===== src/rtl/seq_mult_32b_pkg.sv =====
// Shared ALU definitions: multiplier FSM state encoding and iteration count.
package seq_mult_32b_pkg;

  typedef enum logic [1:0] {
    IDLE = 2'd0,
    CALC = 2'd1,
    DONE = 2'd2
  } state_t;

  localparam int ITER_COUNT = 32;

endpackage


===== src/rtl/adder_32b.sv =====
// Unsigned adder producing a WIDTH-bit sum plus carry-out; the shift-add datapath of seq_mult_32b.
module adder_32b
  import seq_mult_32b_pkg::*;
#(
  parameter int WIDTH = ITER_COUNT
) (
  input  logic [WIDTH-1:0] a,
  input  logic [WIDTH-1:0] b,
  output logic [WIDTH-1:0] sum,
  output logic             carry
);

  assign {carry, sum} = {1'b0, a} + {1'b0, b};

endmodule


===== src/rtl/seq_mult_32b.sv =====
// Sequential shift-add unsigned multiplier: one partial product per clock, WIDTH iterations.
module seq_mult_32b
  import seq_mult_32b_pkg::*;
#(
  parameter int WIDTH = ITER_COUNT
) (
  input  logic               clk,
  input  logic               reset,
  input  logic               start,
  input  logic [WIDTH-1:0]   i0,
  input  logic [WIDTH-1:0]   i1,
  output logic [2*WIDTH-1:0] product,
  output logic               busy,
  output logic               done
);

  localparam int CNT_W = $clog2(WIDTH) + 1;
  localparam logic [CNT_W-1:0] LAST_ITER = CNT_W'(WIDTH - 1);

  state_t               state_reg, state_next;
  logic [2*WIDTH-1:0]   product_reg, product_next;
  logic [WIDTH-1:0]     mcand_reg, mcand_next;
  logic [CNT_W-1:0]     count_reg, count_next;

  logic [WIDTH-1:0]     addend;
  logic [WIDTH-1:0]     sum;
  logic                 carry;

  // The multiplier lives in the low half of product and is consumed as it shifts out.
  assign addend = product_reg[0] ? mcand_reg : '0;

  adder_32b #(
    .WIDTH(WIDTH)
  ) u_adder (
    .a     (product_reg[2*WIDTH-1:WIDTH]),
    .b     (addend),
    .sum   (sum),
    .carry (carry)
  );

  always_ff @(posedge clk or posedge reset) begin
    if (reset) begin
      state_reg   <= IDLE;
      product_reg <= '0;
      mcand_reg   <= '0;
      count_reg   <= '0;
    end else begin
      state_reg   <= state_next;
      product_reg <= product_next;
      mcand_reg   <= mcand_next;
      count_reg   <= count_next;
    end
  end

  always_comb begin
    state_next   = state_reg;
    product_next = product_reg;
    mcand_next   = mcand_reg;
    count_next   = count_reg;
    case (state_reg)
      IDLE: begin
        if (start) begin
          mcand_next   = i0;
          product_next = {{WIDTH{1'b0}}, i1};
          count_next   = '0;
          state_next   = CALC;
        end
      end
      CALC: begin
        product_next = {carry, sum, product_reg[WIDTH-1:1]};
        count_next   = count_reg + CNT_W'(1);
        if (count_reg == LAST_ITER) begin
          state_next = DONE;
        end
      end
      DONE: begin
        state_next = IDLE;
      end
      default: begin
        state_next = IDLE;
      end
    endcase
  end

  assign product = product_reg;
  assign busy    = (state_reg == CALC);
  assign done    = (state_reg == DONE);

endmodule


===== config.mk =====
export PLATFORM = ihp-sg13g2
export DESIGN_NAME = seq_mult_32b
export DESIGN_NICKNAME = d
export VERILOG_FILES = /design/src/rtl/seq_mult_32b_pkg.sv /design/src/rtl/adder_32b.sv /design/src/rtl/seq_mult_32b.sv
export SDC_FILE = /design/constraint.sdc
export NUM_CORES = 1
export LEC_CHECK = 0
export BUFFER_PORTS_ARGS = -buffer_cell sg13g2_buf_2
export CELL_PAD_IN_SITES_DETAIL_PLACEMENT = 0
export CELL_PAD_IN_SITES_GLOBAL_PLACEMENT = 1
export CORE_MARGIN = 20
export CORE_UTILIZATION = 40
export DETAILED_ROUTE_END_ITERATION = 12
export GPL_TIMING_DRIVEN = 0
export PLACE_DENSITY_LB_ADDON = 0.08
export RECOVER_POWER = 50
export SLEW_MARGIN = 20
export SYNTH_ARGS = -nofsm -noshare
export SYNTH_HDL_FRONTEND = slang
export SYNTH_SLANG_ARGS = --single-unit

===== constraint.sdc =====
create_clock -name clk -period 7.61 [get_ports clk]
set_input_delay 1.522 -clock clk [delete_from_list [all_inputs] [get_ports clk]]
set_output_delay 1.522 -clock clk [all_outputs]
set_load 0.05 [all_outputs]

# After elaboration in Yosys (flattened, before gate mapping)
# Cells that the tools add are included.
word_totals:
  ff_bits: 104
  in_bits: 67
  output_inout_bits: 66
  wordCells: 24
op_classes:
  addsub: 2
  eq_ne: 5
  n_mux: 8
  reduce_logical: 5
ops:
  columns: ["operator", "n"]
  rows:
  - ["one-hot mux 64 bit (2 select lines)", 1]
  - ["2-to-1 mux 64 bit", 1]
  - ["adder 32 x 32 -> 33 bit", 1]
  - ["2-to-1 mux 32 bit", 1]
  - ["one-hot mux 6 bit (2 select lines)", 1]
  - ["adder 6 x 1 -> 6 bit, second input constant", 1]
  - ["equality test 6 x 5 -> 1 bit, second input constant", 1]
  - ["2-to-1 mux 6 bit", 1]
  - ["AND reduction 2 bit", 3]
  - ["2-to-1 mux 2 bit", 2]
  - ["one-hot mux 2 bit (2 select lines)", 1]
  - ["equality test 2 x 1 -> 1 bit, second input constant", 1]
  - ["equality test 2 bit, second input constant", 1]
  - ["logical NOT 2 bit", 1]
  - ["inequality test 2 x 1 -> 1 bit, second input constant", 1]
  - ["inequality test 2 bit, second input constant", 1]
  - ["nonzero test 2 bit", 1]

# Longest topological paths before layout
# Gate-level depths: netlist of run 1.
depth:
  ltp_word: 3
  depth_mapped: 15
  mapped_depth_nobuf: 13

# Modules after synthesis
# From an unflattened synthesis of run 1, not the netlist that was laid out.
hier_totals:
  hier_cells: 608
  area_unflattened_um2: 11338.0
by_module_without_submodules:
  columns: ["mod", "instances", "cells_per_inst", "area_per_inst_um2", "seq_area_each_um2"]
  rows:
  - ["seq_mult_32b", 1, 361, 8720.0, 5094.8]
  - ["adder_32b", 1, 247, 2618.0, 0.0]

# Least setup slack after synthesis of run 1
# No wires, ideal clock.
synth_path:
  kind: "reg2out"
  start: "register state_reg[0]"
  end: "output busy"
  arrival_time_ns: 0.829
  required_ns: 6.088
  path_slack_ns: 5.259
  stages_incl_launch_ff: 5
  path_buffers: 2
  cell_sequence: "dfrbpq_1 buf_1 nand2_1 inv_1 buf_1"
synth_between:
  elab_chain_cells: 1
synth_rtl:
  columns: ["element", "line_no", "text"]
  rows:
  - ["start, declared", "seq_mult_32b.sv:20", "state_t state_reg, state_next;"]
  - ["start signal, assigned", "seq_mult_32b.sv:48", "state_reg <= state_next;"]
  - ["equality test 2 x 1 -> 1 bit", "seq_mult_32b.sv:86", "assign busy = (state_reg == CALC);"]
  - ["end, declared", "seq_mult_32b.sv:13", "output logic busy,"]
# No other way between the ends.

# Worst setup path after layout of run 1
layout_path:
  start: "register product_reg[0] (netlist: product[0])"
  end: "register product_reg[58] (netlist: product[58])"
layout_between:
  elab_chain_cells: 3
layout_rtl:
  columns: ["element", "line_no", "text"]
  rows:
  - ["start, declared", "seq_mult_32b.sv:21", "logic [2*WIDTH-1:0] product_reg, product_next;"]
  - ["start signal, assigned", "seq_mult_32b.sv:49", "product_reg <= product_next;"]
  - ["2-to-1 mux 32 bit", "seq_mult_32b.sv:30", "assign addend = product_reg[0] ? mcand_reg : '0;"]
  - ["adder 32 x 32 -> 33 bit", "adder_32b.sv:13", "assign {carry, sum} = {1'b0, a} + {1'b0, b};"]
  - ["one-hot mux 64 bit (2 select lines)", "seq_mult_32b.sv:60", "case (state_reg)"]
# No other way between the ends.
# A chain may end at the register's enable or synchronous reset.

==> results of run 1 <==
==> per-stage QoR <==
stage	util (%)	hold WS [ns]	cell area (sq um)	setup WS (ns)	cells
CTS	50.1	0.298	14400	4.52	1020
global placement	45.8	0.283	13100	3.25	936
floorplan	-	0.299	11900	4.09	804
finish	49.8	0.293	14300	4.59	1020
detailed placement	47.3	0.290	13600	4.54	995
global route	49.8	0.313	14300	4.30	1020
==> layout make-up <==
| type | instances | area [sq um] |
|---|---|---|
| fill | 1716 | 14400 |
| sequential | 104 | 5090 |
| multi-input combinational | 613 | 6080 |
| inverter | 24 | 131 |
| timing repair buffer | 191 | 1540 |
| buffer | 63 | 637 |
| clock inverter | 8 | 43.5 |
| clock buffer | 17 | 749 |
==> worst min-delay path by stage <==
stage                             start                  endpoint  slack [ns]  depth (start not counted)
2_1_floorplan  count_reg[4]$_DFFE_PP0P_  count_reg[4]$_DFFE_PP0P_        0.30                          2
3_3_place_gp    product[11]$_DFFE_PP0P_   product[11]$_DFFE_PP0P_        0.28                          2
3_5_place_dp     product[8]$_DFFE_PP0P_    product[8]$_DFFE_PP0P_        0.29                          2
4_1_cts          product[6]$_DFFE_PP0P_    product[6]$_DFFE_PP0P_        0.30                          2
5_1_grt         product[18]$_DFFE_PP0P_   product[18]$_DFFE_PP0P_        0.31                          2
6_report         product[6]$_DFFE_PP0P_    product[6]$_DFFE_PP0P_        0.29                          2
==> cells by family (layout without fill, tap and decap cells) <==
kind of cell,after synthesis,in the layout
AOI/OAI and AO/OA,206,206
xor gates and xnor gates,67,67
buffers and inverters,87,303
DFF,104,104
muxes,28,28
and+or+nand+nor,312,312
==> layer usage <==
layer / part of all wire, % / global-route usage [%]
Metal2: 52 / 21.7
Metal3: 45 / 14.3
Metal4: 3.0 / 0.266
Metal5: 0 / 0
==> worst min-delay path, cell delays in order (launching register included) <==
cell and delay [ns]:
dfrbpq_1 0.18, nand2_1 0.04, o21ai_1 0.04
==> layout by cell type (no fill, tap or decap) <==
cell type / n
buf_8: 8
buf_4: 8
nand2_1: 133
xor2_1: 32
dfrbpq_1: 104
dlygate4sd2_1: 1
nor3_1: 19
nand3b_1: 7
a21oi_2: 1
nor2_1: 43
nor2b_1: 6
and3_1: 8
a22oi_1: 17
xnor2_1: 35
and4_1: 1
mux2_1: 27
a21oi_1: 58
or4_1: 1
inv_1: 32
mux2_2: 1
nand2b_1: 7
buf_16: 16
buf_2: 86
or3_2: 1
nor4_1: 5
nor3_2: 1
a21o_1: 11
o21ai_1: 111
or2_1: 13
nand4_1: 5
a221oi_1: 8
buf_1: 152
and2_1: 40
nand3_1: 22
==> power by group <==
group          total [mW]  internal, mW  switching, mW
combinational        1.62         0.621          0.999
clock               0.492         0.318          0.173
sequential           1.30          1.15          0.152
==> qor.csv, run 1 <==
stage;metric;value;unit
outcome;status;complete, but fails checks;
outcome;failing checks;max-fanout violations;
global_route;GRT overflow;0;
setup_path;Crit path buffers/inverters;12;
timing;Final Hold Vio Count;0;
power_and_ir_drop;Tot Pwr;3.41;mW
floorplan;Initial Utilization;41.7;%
global_route;pin count of the biggest net entering global routing;17;
clock_tree;worst skew pair latency;0.30;ns
timing;Setup Skew;0.00317;ns
detailed_routing;Initial DRC Count;316;
global_route;number of global-route vias before repair;6459;
global_route;initial antenna violation count;0;
final_layout;Largest register FFs;64;
synthesis;synthesized flop and latch total;104;
synthesis;xor/xnor cell area share of the yosys netlist;8.15;%
timing;Worst slew margin;85.6;%
floorplan;n_taps;0;
timing;pins over their fanout limit;1;
synthesis;count leader, synth;nand2_1;
setup_path;Worst Path Required;7.78;ns
setup_path;Setup CP Type;flip-flop to flip-flop;
timing;post-route setup TNS;0;ns
global_route;global-route wire length before repair;45.3;mm
detailed_routing;Metal3 wire length;13.5;mm
detailed_routing;DRC;0;
timing;# setup viols final;0;
synthesis;yosys warns;1;
setup_path;reg2reg path depth;17;
clock_tree;post_cts resized;0;
floorplan;Die H;213;microns
final_layout;share of cells above drive strength 1;12.0;%
setup_path;CP Capture Point;product[58]$_DFFE_PP0P_;
setup_path;worst-path cell chain;buf_4, buf_1, buf_8, buf_1, buf_4, buf_1, buf_1, buf_1, buf_1, buf_1, buf_1, buf_1, nand2_1, o21ai_1, nor3_2, xnor2_1, o21ai_1;
detailed_routing;DR vias/cell;6.15;
clock_tree;clk sinks;104;
synthesis;Mapped Area;11900;sq um
floorplan;Die W;213;microns
synthesis;post-synthesis compound-gate area fraction;16.6;%
synthesis;top cells by area, synth;dfrbpq_1 43%, o21ai_1 8.4%, nand2_1 8.1%;
flow_run;max_cap viols;0;
clock_tree;CTS Hold Bufs;0;
setup_path;critical path depth;17;
floorplan;area of the core;28700;sq um
floorplan;Row Count;44;
setup_path;reg-to-reg startpoint;product[0]$_DFFE_PP0P_;
setup_path;Critical Path Start Type;flip-flop;
setup_path;Crit-path slowest cell;buf_1;
setup_path;WP data arrival;3.19;ns
synthesis;Synth area leader;dfrbpq_1;
synthesis;syn avg cell area;14.9;sq um
synthesis;multiplexer share of the synthesized area;4.27;%
timing;FMAX;331;MHz
power_and_ir_drop;worst vdd ir;4.83;mV
timing;final worst-path cycle share;39.7;%
detailed_routing;first-pass detailed-route iteration total;5;
setup_path;reg-to-reg setup timing slack;4.59;ns
synthesis;top post-synthesis cells by count;133 x nand2_1, 111 x o21ai_1, 104 x dfrbpq_1;
clock_tree;clock-pin slew on the worst setup and hold paths;0.03;ns
synthesis;area share of the largest cell type after synthesis;42.7;%
synthesis;post-synth cell types;32;
detailed_routing;DR vias;6270;
placement;RePlAce Congestion;0.557;
clock_tree;total CTS buffers;17;
timing;unrepaired setup endpoints after global routing;no;
detailed_routing;WL Metal2;15.5;mm
global_route;GRT Overall Usage;8.85;%
clock_tree;root buf cell;buf_8;
setup_path;crit path from;product[0]$_DFFE_PP0P_;
timing;Period minus WS final;3.02;ns
synthesis;simple-gate share of the synthesized area;21.8;%
setup_path;crit end category;flip-flop;
synthesis;Mapped Cells;804;
clock_tree;Post-CTS Setup Bufs;0;
final_layout;layout net count;1081;
clock_tree;TritonCTS clock tree;done;
final_layout;Antenna Cells;0;
synthesis;largest family of logic cells by synthesized area;simple AND/OR/NAND/NOR gates;
setup_path;CP max stage delay;0.23;ns
detailed_routing;drt total wl;29.9;mm
setup_path;Top delay family on crit path;buffers and inverters;
power_and_ir_drop;pwr/cell area;239;nW/um^2
timing;measured slew at the worst slew-check pin;0.362;ns
synthesis;sequential area share after synthesis;42.7;%
detailed_routing;Routed Metal4 length;889;microns
setup_path;Crit Path Max Fanout;8;
detailed_routing;Detail Route Antenna Nets;0;
floorplan;I/O pin count;133;
placement;Port Buffers;132;
setup_path;Crit path top cell by count;buf_1;
hold_path;Hold Crit Class;flip-flop to flip-flop;
placement;HPWL after detailed placement;23.9;mm
detailed_routing;WL/cell;29.3;microns
synthesis;Synth Flop Type;dfrbpq_1;
timing;Slew Limit Fails;0;
setup_path;RR Endpoint;product[58]$_DFFE_PP0P_;
clock_tree;Max Buffers Root-to-Sink;2;
final_layout;layout overhead on the synthesized area;19.6;%
floorplan;Die ar.;45300;sq um
synthesis;Mapped Nets;871;
power_and_ir_drop;Leak;974;nW
clock_tree;# H-tree levels;4;
Power figures use the tool's default switching activity.
==> run 2: changes to the inputs <==
==> constraint.sdc (replaced) <==
create_clock -name clk -period 3.1 [get_ports clk]
set_input_delay 0.62 -clock clk [delete_from_list [all_inputs] [get_ports clk]]
set_output_delay 0.62 -clock clk [all_outputs]
set_load 0.05 [all_outputs]
==> qor.csv, run 2 (same netlist as run 1, synthesis figures left out) <==
stage;metric;value;unit
outcome;status;complete, but fails checks;
outcome;failing checks;max-fanout violations;
timing;Worst Hold Slack;0.292;ns
setup_path;Worst Path Required;3.28;ns
floorplan;Die ar.;45300;sq um
hold_path;Hold Crit Class;flip-flop to flip-flop;
clock_tree;# H-tree levels;4;
global_route;GRT overflow;0;
floorplan;Die H;213;microns
hold_path;Hold Crit Start;product[6]$_DFFE_PP0P_;
clock_tree;total CTS buffers;17;
power_and_ir_drop;Tot Pwr;8.37;mW
final_layout;share of cells above drive strength 1;11.7;%
global_route;initial antenna violation count;0;
detailed_routing;WL/cell;29.4;microns
detailed_routing;DRC;0;
final_layout;commonest non-fill, non-tap cell in the layout;buf_1;
timing;Setup Skew;0.00345;ns
hold_path;cell depth of the worst min-delay path;2;
timing;Final Hold Vio Count;0;
timing;Slew Limit Fails;0;
power_and_ir_drop;worst vdd ir;11.9;mV
timing;FMAX;360;MHz
timing;Worst slew margin;86.4;%
detailed_routing;Initial DRC Count;306;
global_route;number of global-route vias before repair;6459;
global_route;global-route wire length before repair;45.3;mm
final_layout;layout net count;1083;
setup_path;Crit Path Max Fanout;8;
final_layout;layout overhead on the synthesized area;19.6;%
setup_path;crit end category;flip-flop;
setup_path;reg2reg path depth;18;
setup_path;RR Endpoint;product[63]$_DFFE_PP0P_;
global_route;grt Metal4 use;0.266;%
hold_path;end of the worst hold path;product[6]$_DFFE_PP0P_;
final_layout;Antenna Cells;0;
setup_path;reg-to-reg startpoint;product[0]$_DFFE_PP0P_;
detailed_routing;WL Metal2;15.5;mm
clock_tree;worst skew pair latency;0.30;ns
global_route;grt peak-use layer;Metal2;
placement;placed cells;995;
floorplan;n_taps;0;
setup_path;WP data arrival;2.96;ns
placement;HPWL after detailed placement;23.9;mm
detailed_routing;drt total wl;30.0;mm
detailed_routing;DR vias;6252;
setup_path;Critical Path Start Type;flip-flop;
timing;unrepaired setup endpoints after global routing;no;
floorplan;I/O pin count;133;
detailed_routing;first-pass detailed-route iteration total;4;
detailed_routing;Metal3 wire length;13.5;mm
global_route;Metal3 usage;14.3;%
placement;RePlAce Congestion;0.557;
timing;pins over their fanout limit;1;
flow_run;max_cap viols;0;
timing;final worst-path cycle share;89.7;%
final_layout;Largest register FFs;64;
floorplan;Row Count;44;
floorplan;Die W;213;microns
floorplan;area of the core;28700;sq um
final_layout;final core occ;49.8;%
detailed_routing;Routed Metal4 length;916;microns
clock_tree;clk sinks;104;
clock_tree;root buf cell;buf_8;
global_route;Metal2 GRT Util;21.7;%
timing;measured slew at the worst slew-check pin;0.341;ns
global_route;GRT Overall Usage;8.85;%
power_and_ir_drop;pwr/cell area;586;nW/um^2
final_layout;most frequent cells in the layout;156 x buf_1, 133 x nand2_1, 111 x o21ai_1;
setup_path;crit path from;product[0]$_DFFE_PP0P_;
setup_path;reg-to-reg setup timing slack;0.32;ns
placement;Port Buffers;132;
clock_tree;clock-pin slew on the worst setup and hold paths;0.03;ns
timing;# setup viols final;0;
timing;Period minus WS final;2.78;ns
clock_tree;TritonCTS clock tree;done;
clock_tree;Max Buffers Root-to-Sink;2;
final_layout;filler-free cell count of the finished design;1022;
clock_tree;CTS Hold Bufs;0;
detailed_routing;Detail Route Antenna Nets;0;
global_route;pin count of the biggest net entering global routing;17;
power_and_ir_drop;Leak;973;nW
floorplan;Initial Utilization;41.7;%
detailed_routing;DR vias/cell;6.12;
setup_path;Setup CP Type;flip-flop to flip-flop;
## run 2: cell types whose count changed in the layout (fill, tap and decap cells not counted), sizes merged
cell / delta
buf: +2
## run 2: worst max-delay path, stage by stage, from the launching register on
cell and delay, ns:
dfrbpq_1 0.22, buf_4 0.12, buf_1 0.18, buf_8 0.13, buf_1 0.20, buf_4 0.18
buf_1 0.19, nand2_1 0.10, xor2_1 0.13, or2_1 0.15, nor2_1 0.15, nand2_1 0.08
o21ai_1 0.14, a22oi_1 0.09, o21ai_1 0.22, buf_1 0.12, and3_1 0.13, o21ai_1 0.06
nand4_1 0.06
## run 2: timing repair
action	4_1_cts	5_1_grt
gates resized for setup	0	4
endpoints found under the setup margin	0	15
setup buffers	0	2
## run 2: cell type report
cell class	count	area (sq um)
inverter	24	131
timing repair buffer	193	1550
clock inverter	8	43.5
multi-input combinational	613	6080
clock buffer	17	749
sequential	104	5090
buffer	63	637
fill	1717	14400
## run 2: worst max path at each step
stage | cells past startpoint | slack [ns] | to
after floorplan | 1 | 0.48 | count_reg[0]$_DFFE_PP0P_
after global placement | 2 | -0.35 | product[47]$_DFFE_PP0P_
after detailed placement | 17 | 0.03 | product[58]$_DFFE_PP0P_
after CTS | 17 | 0.01 | product[58]$_DFFE_PP0P_
after global routing | 17 | 0.06 | product[58]$_DFFE_PP0P_
final | 18 | 0.32 | product[63]$_DFFE_PP0P_
## run 2: power breakdown
part	internal, mW	total, mW	switching [mW]
sequential	2.82	3.19	0.373
clock	0.781	1.21	0.423
combinational	1.52	3.98	2.45
## run 2: metal layers
| layer | vias to the layer above | share of wire [%] |
|---|---|---|
| Metal3 | 140 | 45 |
| Metal5 | - | 0.037 |
| Metal4 | 3 | 3.1 |
| Metal1 | 3236 | - |
| Metal2 | 2873 | 52 |
## run 2: metrics by stage
stage	cell area (sq um)	worst slack [ns]	TNS, ns
6_report	14300	0.319	0
5_1_grt	14300	0.0565	0
4_1_cts	14400	0.0112	0
3_5_place_dp	13600	0.0343	0
3_3_place_gp	13100	-0.353	-32.95
2_1_floorplan	11900	0.484	0
==> run 3: changes to the inputs <==
--- a/config.mk
+++ b/config.mk
@@ -13,7 +13,7 @@
 export DETAILED_ROUTE_END_ITERATION = 12
 export GPL_TIMING_DRIVEN = 0
 export PLACE_DENSITY_LB_ADDON = 0.08
-export RECOVER_POWER = 50
+export RECOVER_POWER = 100
 export SLEW_MARGIN = 20
 export SYNTH_ARGS = -nofsm -noshare
 export SYNTH_HDL_FRONTEND = slang
==> qor.csv, run 3 (same netlist as run 1, synthesis figures left out) <==
stage;metric;value;unit
floorplan;I/O pin count;133;
setup_path;Top delay family on crit path;buffers and inverters;
clock_tree;root buf cell;buf_8;
final_layout;fill count;1727;
detailed_routing;first-pass detailed-route iteration total;5;
clock_tree;CTS Hold Bufs;0;
clock_tree;Max Buffers Root-to-Sink;2;
power_and_ir_drop;worst vdd ir;11.9;mV
detailed_routing;DRC;0;
placement;Port Buffers;132;
setup_path;CP max stage delay;0.21;ns
final_layout;Largest register FFs;64;
detailed_routing;WL/cell;29.3;microns
global_route;Metal3 usage;14.3;%
flow_run;max_cap viols;0;
detailed_routing;Detail Route Antenna Nets;0;
power_and_ir_drop;clock share of power;14.5;%
setup_path;reg2reg path depth;17;
setup_path;Setup CP Type;flip-flop to flip-flop;
final_layout;final core occ;49.6;%
global_route;pin count of the biggest net entering global routing;17;
timing;pins over their fanout limit;1;
setup_path;WP data arrival;2.98;ns
timing;Worst slew margin;85.6;%
global_route;number of global-route vias before repair;6459;
clock_tree;clk sinks;104;
global_route;Metal2 GRT Util;21.7;%
timing;unrepaired setup endpoints after global routing;no;
global_route;global-route wire length before repair;45.3;mm
floorplan;Die H;213;microns
detailed_routing;Initial DRC Count;295;
global_route;initial antenna violation count;0;
floorplan;Die ar.;45300;sq um
hold_path;Hold Crit Class;flip-flop to flip-flop;
hold_path;cell depth of the worst min-delay path;2;
global_route;grt peak-use layer;Metal2;
setup_path;Crit path buffers/inverters;12;
timing;Slew Limit Fails;0;
clock_tree;TritonCTS clock tree;done;
final_layout;Antenna Cells;0;
timing;final worst-path cycle share;90.6;%
power_and_ir_drop;Sequential Power Share;38.3;%
power_and_ir_drop;pwr/cell area;586;nW/um^2
timing;Period minus WS final;2.81;ns
setup_path;critical path depth;17;
final_layout;layout overhead on the synthesized area;19.1;%
power_and_ir_drop;switch share;39.0;%
timing;Final Hold Vio Count;0;
placement;placed cells;995;
floorplan;area of the core;28700;sq um
setup_path;worst-path cell chain;buf_1, buf_1, buf_8, buf_1, buf_4, buf_1, buf_1, buf_2, buf_1, buf_2, buf_1, buf_2, nand2_1, o21ai_1, nor3_2, xnor2_1, o21ai_1;
clock_tree;total CTS buffers;17;
global_route;GRT Overall Usage;8.85;%
clock_tree;clock-pin slew on the worst setup and hold paths;0.03;ns
power_and_ir_drop;combinational share of power;47.3;%
final_layout;most frequent cells in the layout;175 x buf_1, 133 x nand2_1, 111 x o21ai_1;
final_layout;commonest non-fill, non-tap cell in the layout;buf_1;
floorplan;n_taps;0;
setup_path;Worst Path Required;3.27;ns
timing;FMAX;356;MHz
floorplan;Row Count;44;
floorplan;Die W;213;microns
outcome;status;complete, but fails checks;
power_and_ir_drop;switching power;3.25;mW
power_and_ir_drop;Leak;974;nW
setup_path;crit end category;flip-flop;
setup_path;Crit path top cell by count;buf_1;
final_layout;layout net count;1083;
setup_path;Crit Path Max Fanout;8;
clock_tree;worst skew pair latency;0.30;ns
final_layout;share of cells above drive strength 1;9.78;%
power_and_ir_drop;Int Pwr;5.08;mW
detailed_routing;DR vias;6268;
setup_path;Critical Path Start Type;flip-flop;
timing;# setup viols final;0;
timing;measured slew at the worst slew-check pin;0.360;ns
timing;Setup Skew;0.00426;ns
floorplan;Initial Utilization;41.7;%
placement;HPWL after detailed placement;23.9;mm
global_route;grt Metal4 use;0.266;%
clock_tree;# H-tree levels;4;
outcome;failing checks;max-fanout violations;
final_layout;filler-free cell count of the finished design;1022;
setup_path;Crit-path slowest cell;dfrbpq_1;
global_route;GRT overflow;0;
detailed_routing;DR vias/cell;6.13;
placement;RePlAce Congestion;0.557;
detailed_routing;drt total wl;30.0;mm
-- run 3: timing repair --
item / CTS / global route
setup endpoints to repair: 0 / 15
setup buffers: 0 / 2
gates resized for setup: 0 / 4
-- run 3: metrics by stage --
stage / total power [mW] / setup slack (ns) / cell area [sq um] / setup TNS [ns] / hold WS, ns
2_1_floorplan: 6.11 / 0.484 / 11900 / 0 / 0.299
3_3_place_gp: 7.06 / -0.353 / 13100 / -32.95 / 0.283
3_5_place_dp: 7.26 / 0.0343 / 13600 / 0 / 0.290
4_1_cts: 8.49 / 0.0112 / 14400 / 0 / 0.298
5_1_grt: 8.86 / 0.0310 / 14200 / 0 / 0.313
6_report: 8.34 / 0.293 / 14200 / 0 / 0.292
-- run 3: routing by layer --
layer,vias up,wire [microns]
Metal1,3235,-
Metal5,-,0
Metal2,2865,15600
Metal3,168,13600
Metal4,0,852
-- run 3: path summary, 6_finish.rpt --
check	end	start	slack, ns
setup / recovery	product[58]$_DFFE_PP0P_	product[0]$_DFFE_PP0P_	0.29
hold / removal	product[6]$_DFFE_PP0P_	product[6]$_DFFE_PP0P_	0.29
setup reg to reg	product[58]$_DFFE_PP0P_	product[0]$_DFFE_PP0P_	0.29
hold reg to reg	product[6]$_DFFE_PP0P_	product[6]$_DFFE_PP0P_	0.29
max in group asynchronous	product[18]$_DFFE_PP0P_	reset	1.62
min in group asynchronous	product[19]$_DFFE_PP0P_	reset	0.89
-- run 3: layout make-up --
class / instances / area [sq um] / area share [%]
plain buffers: 63 / 599 / 4.21
clock buffers: 17 / 749 / 5.27
clock inverters: 8 / 43.5 / 0.306
inverters: 24 / 131 / 0.919
multi-input cells: 613 / 6070 / 42.7
flip-flops and latches: 104 / 5090 / 35.8
repair buffers: 193 / 1530 / 10.7
-- run 3: worst min-delay path, cell delays in order (launching register included) --
cell and delay [ns]:
dfrbpq_1 0.18, nand2_1 0.04, o21ai_1 0.04
-- run 3: power groups by stage --
stage / clock (mW) / sequential [mW] / combinational [mW]
after global routing: 1.28 / 3.25 / 4.33
final: 1.21 / 3.19 / 3.94
after floorplan: 0 / 3.75 / 2.36
after detailed placement: 0 / 3.21 / 4.05
after CTS: 1.23 / 3.20 / 4.06
after global placement: 0 / 3.21 / 3.85
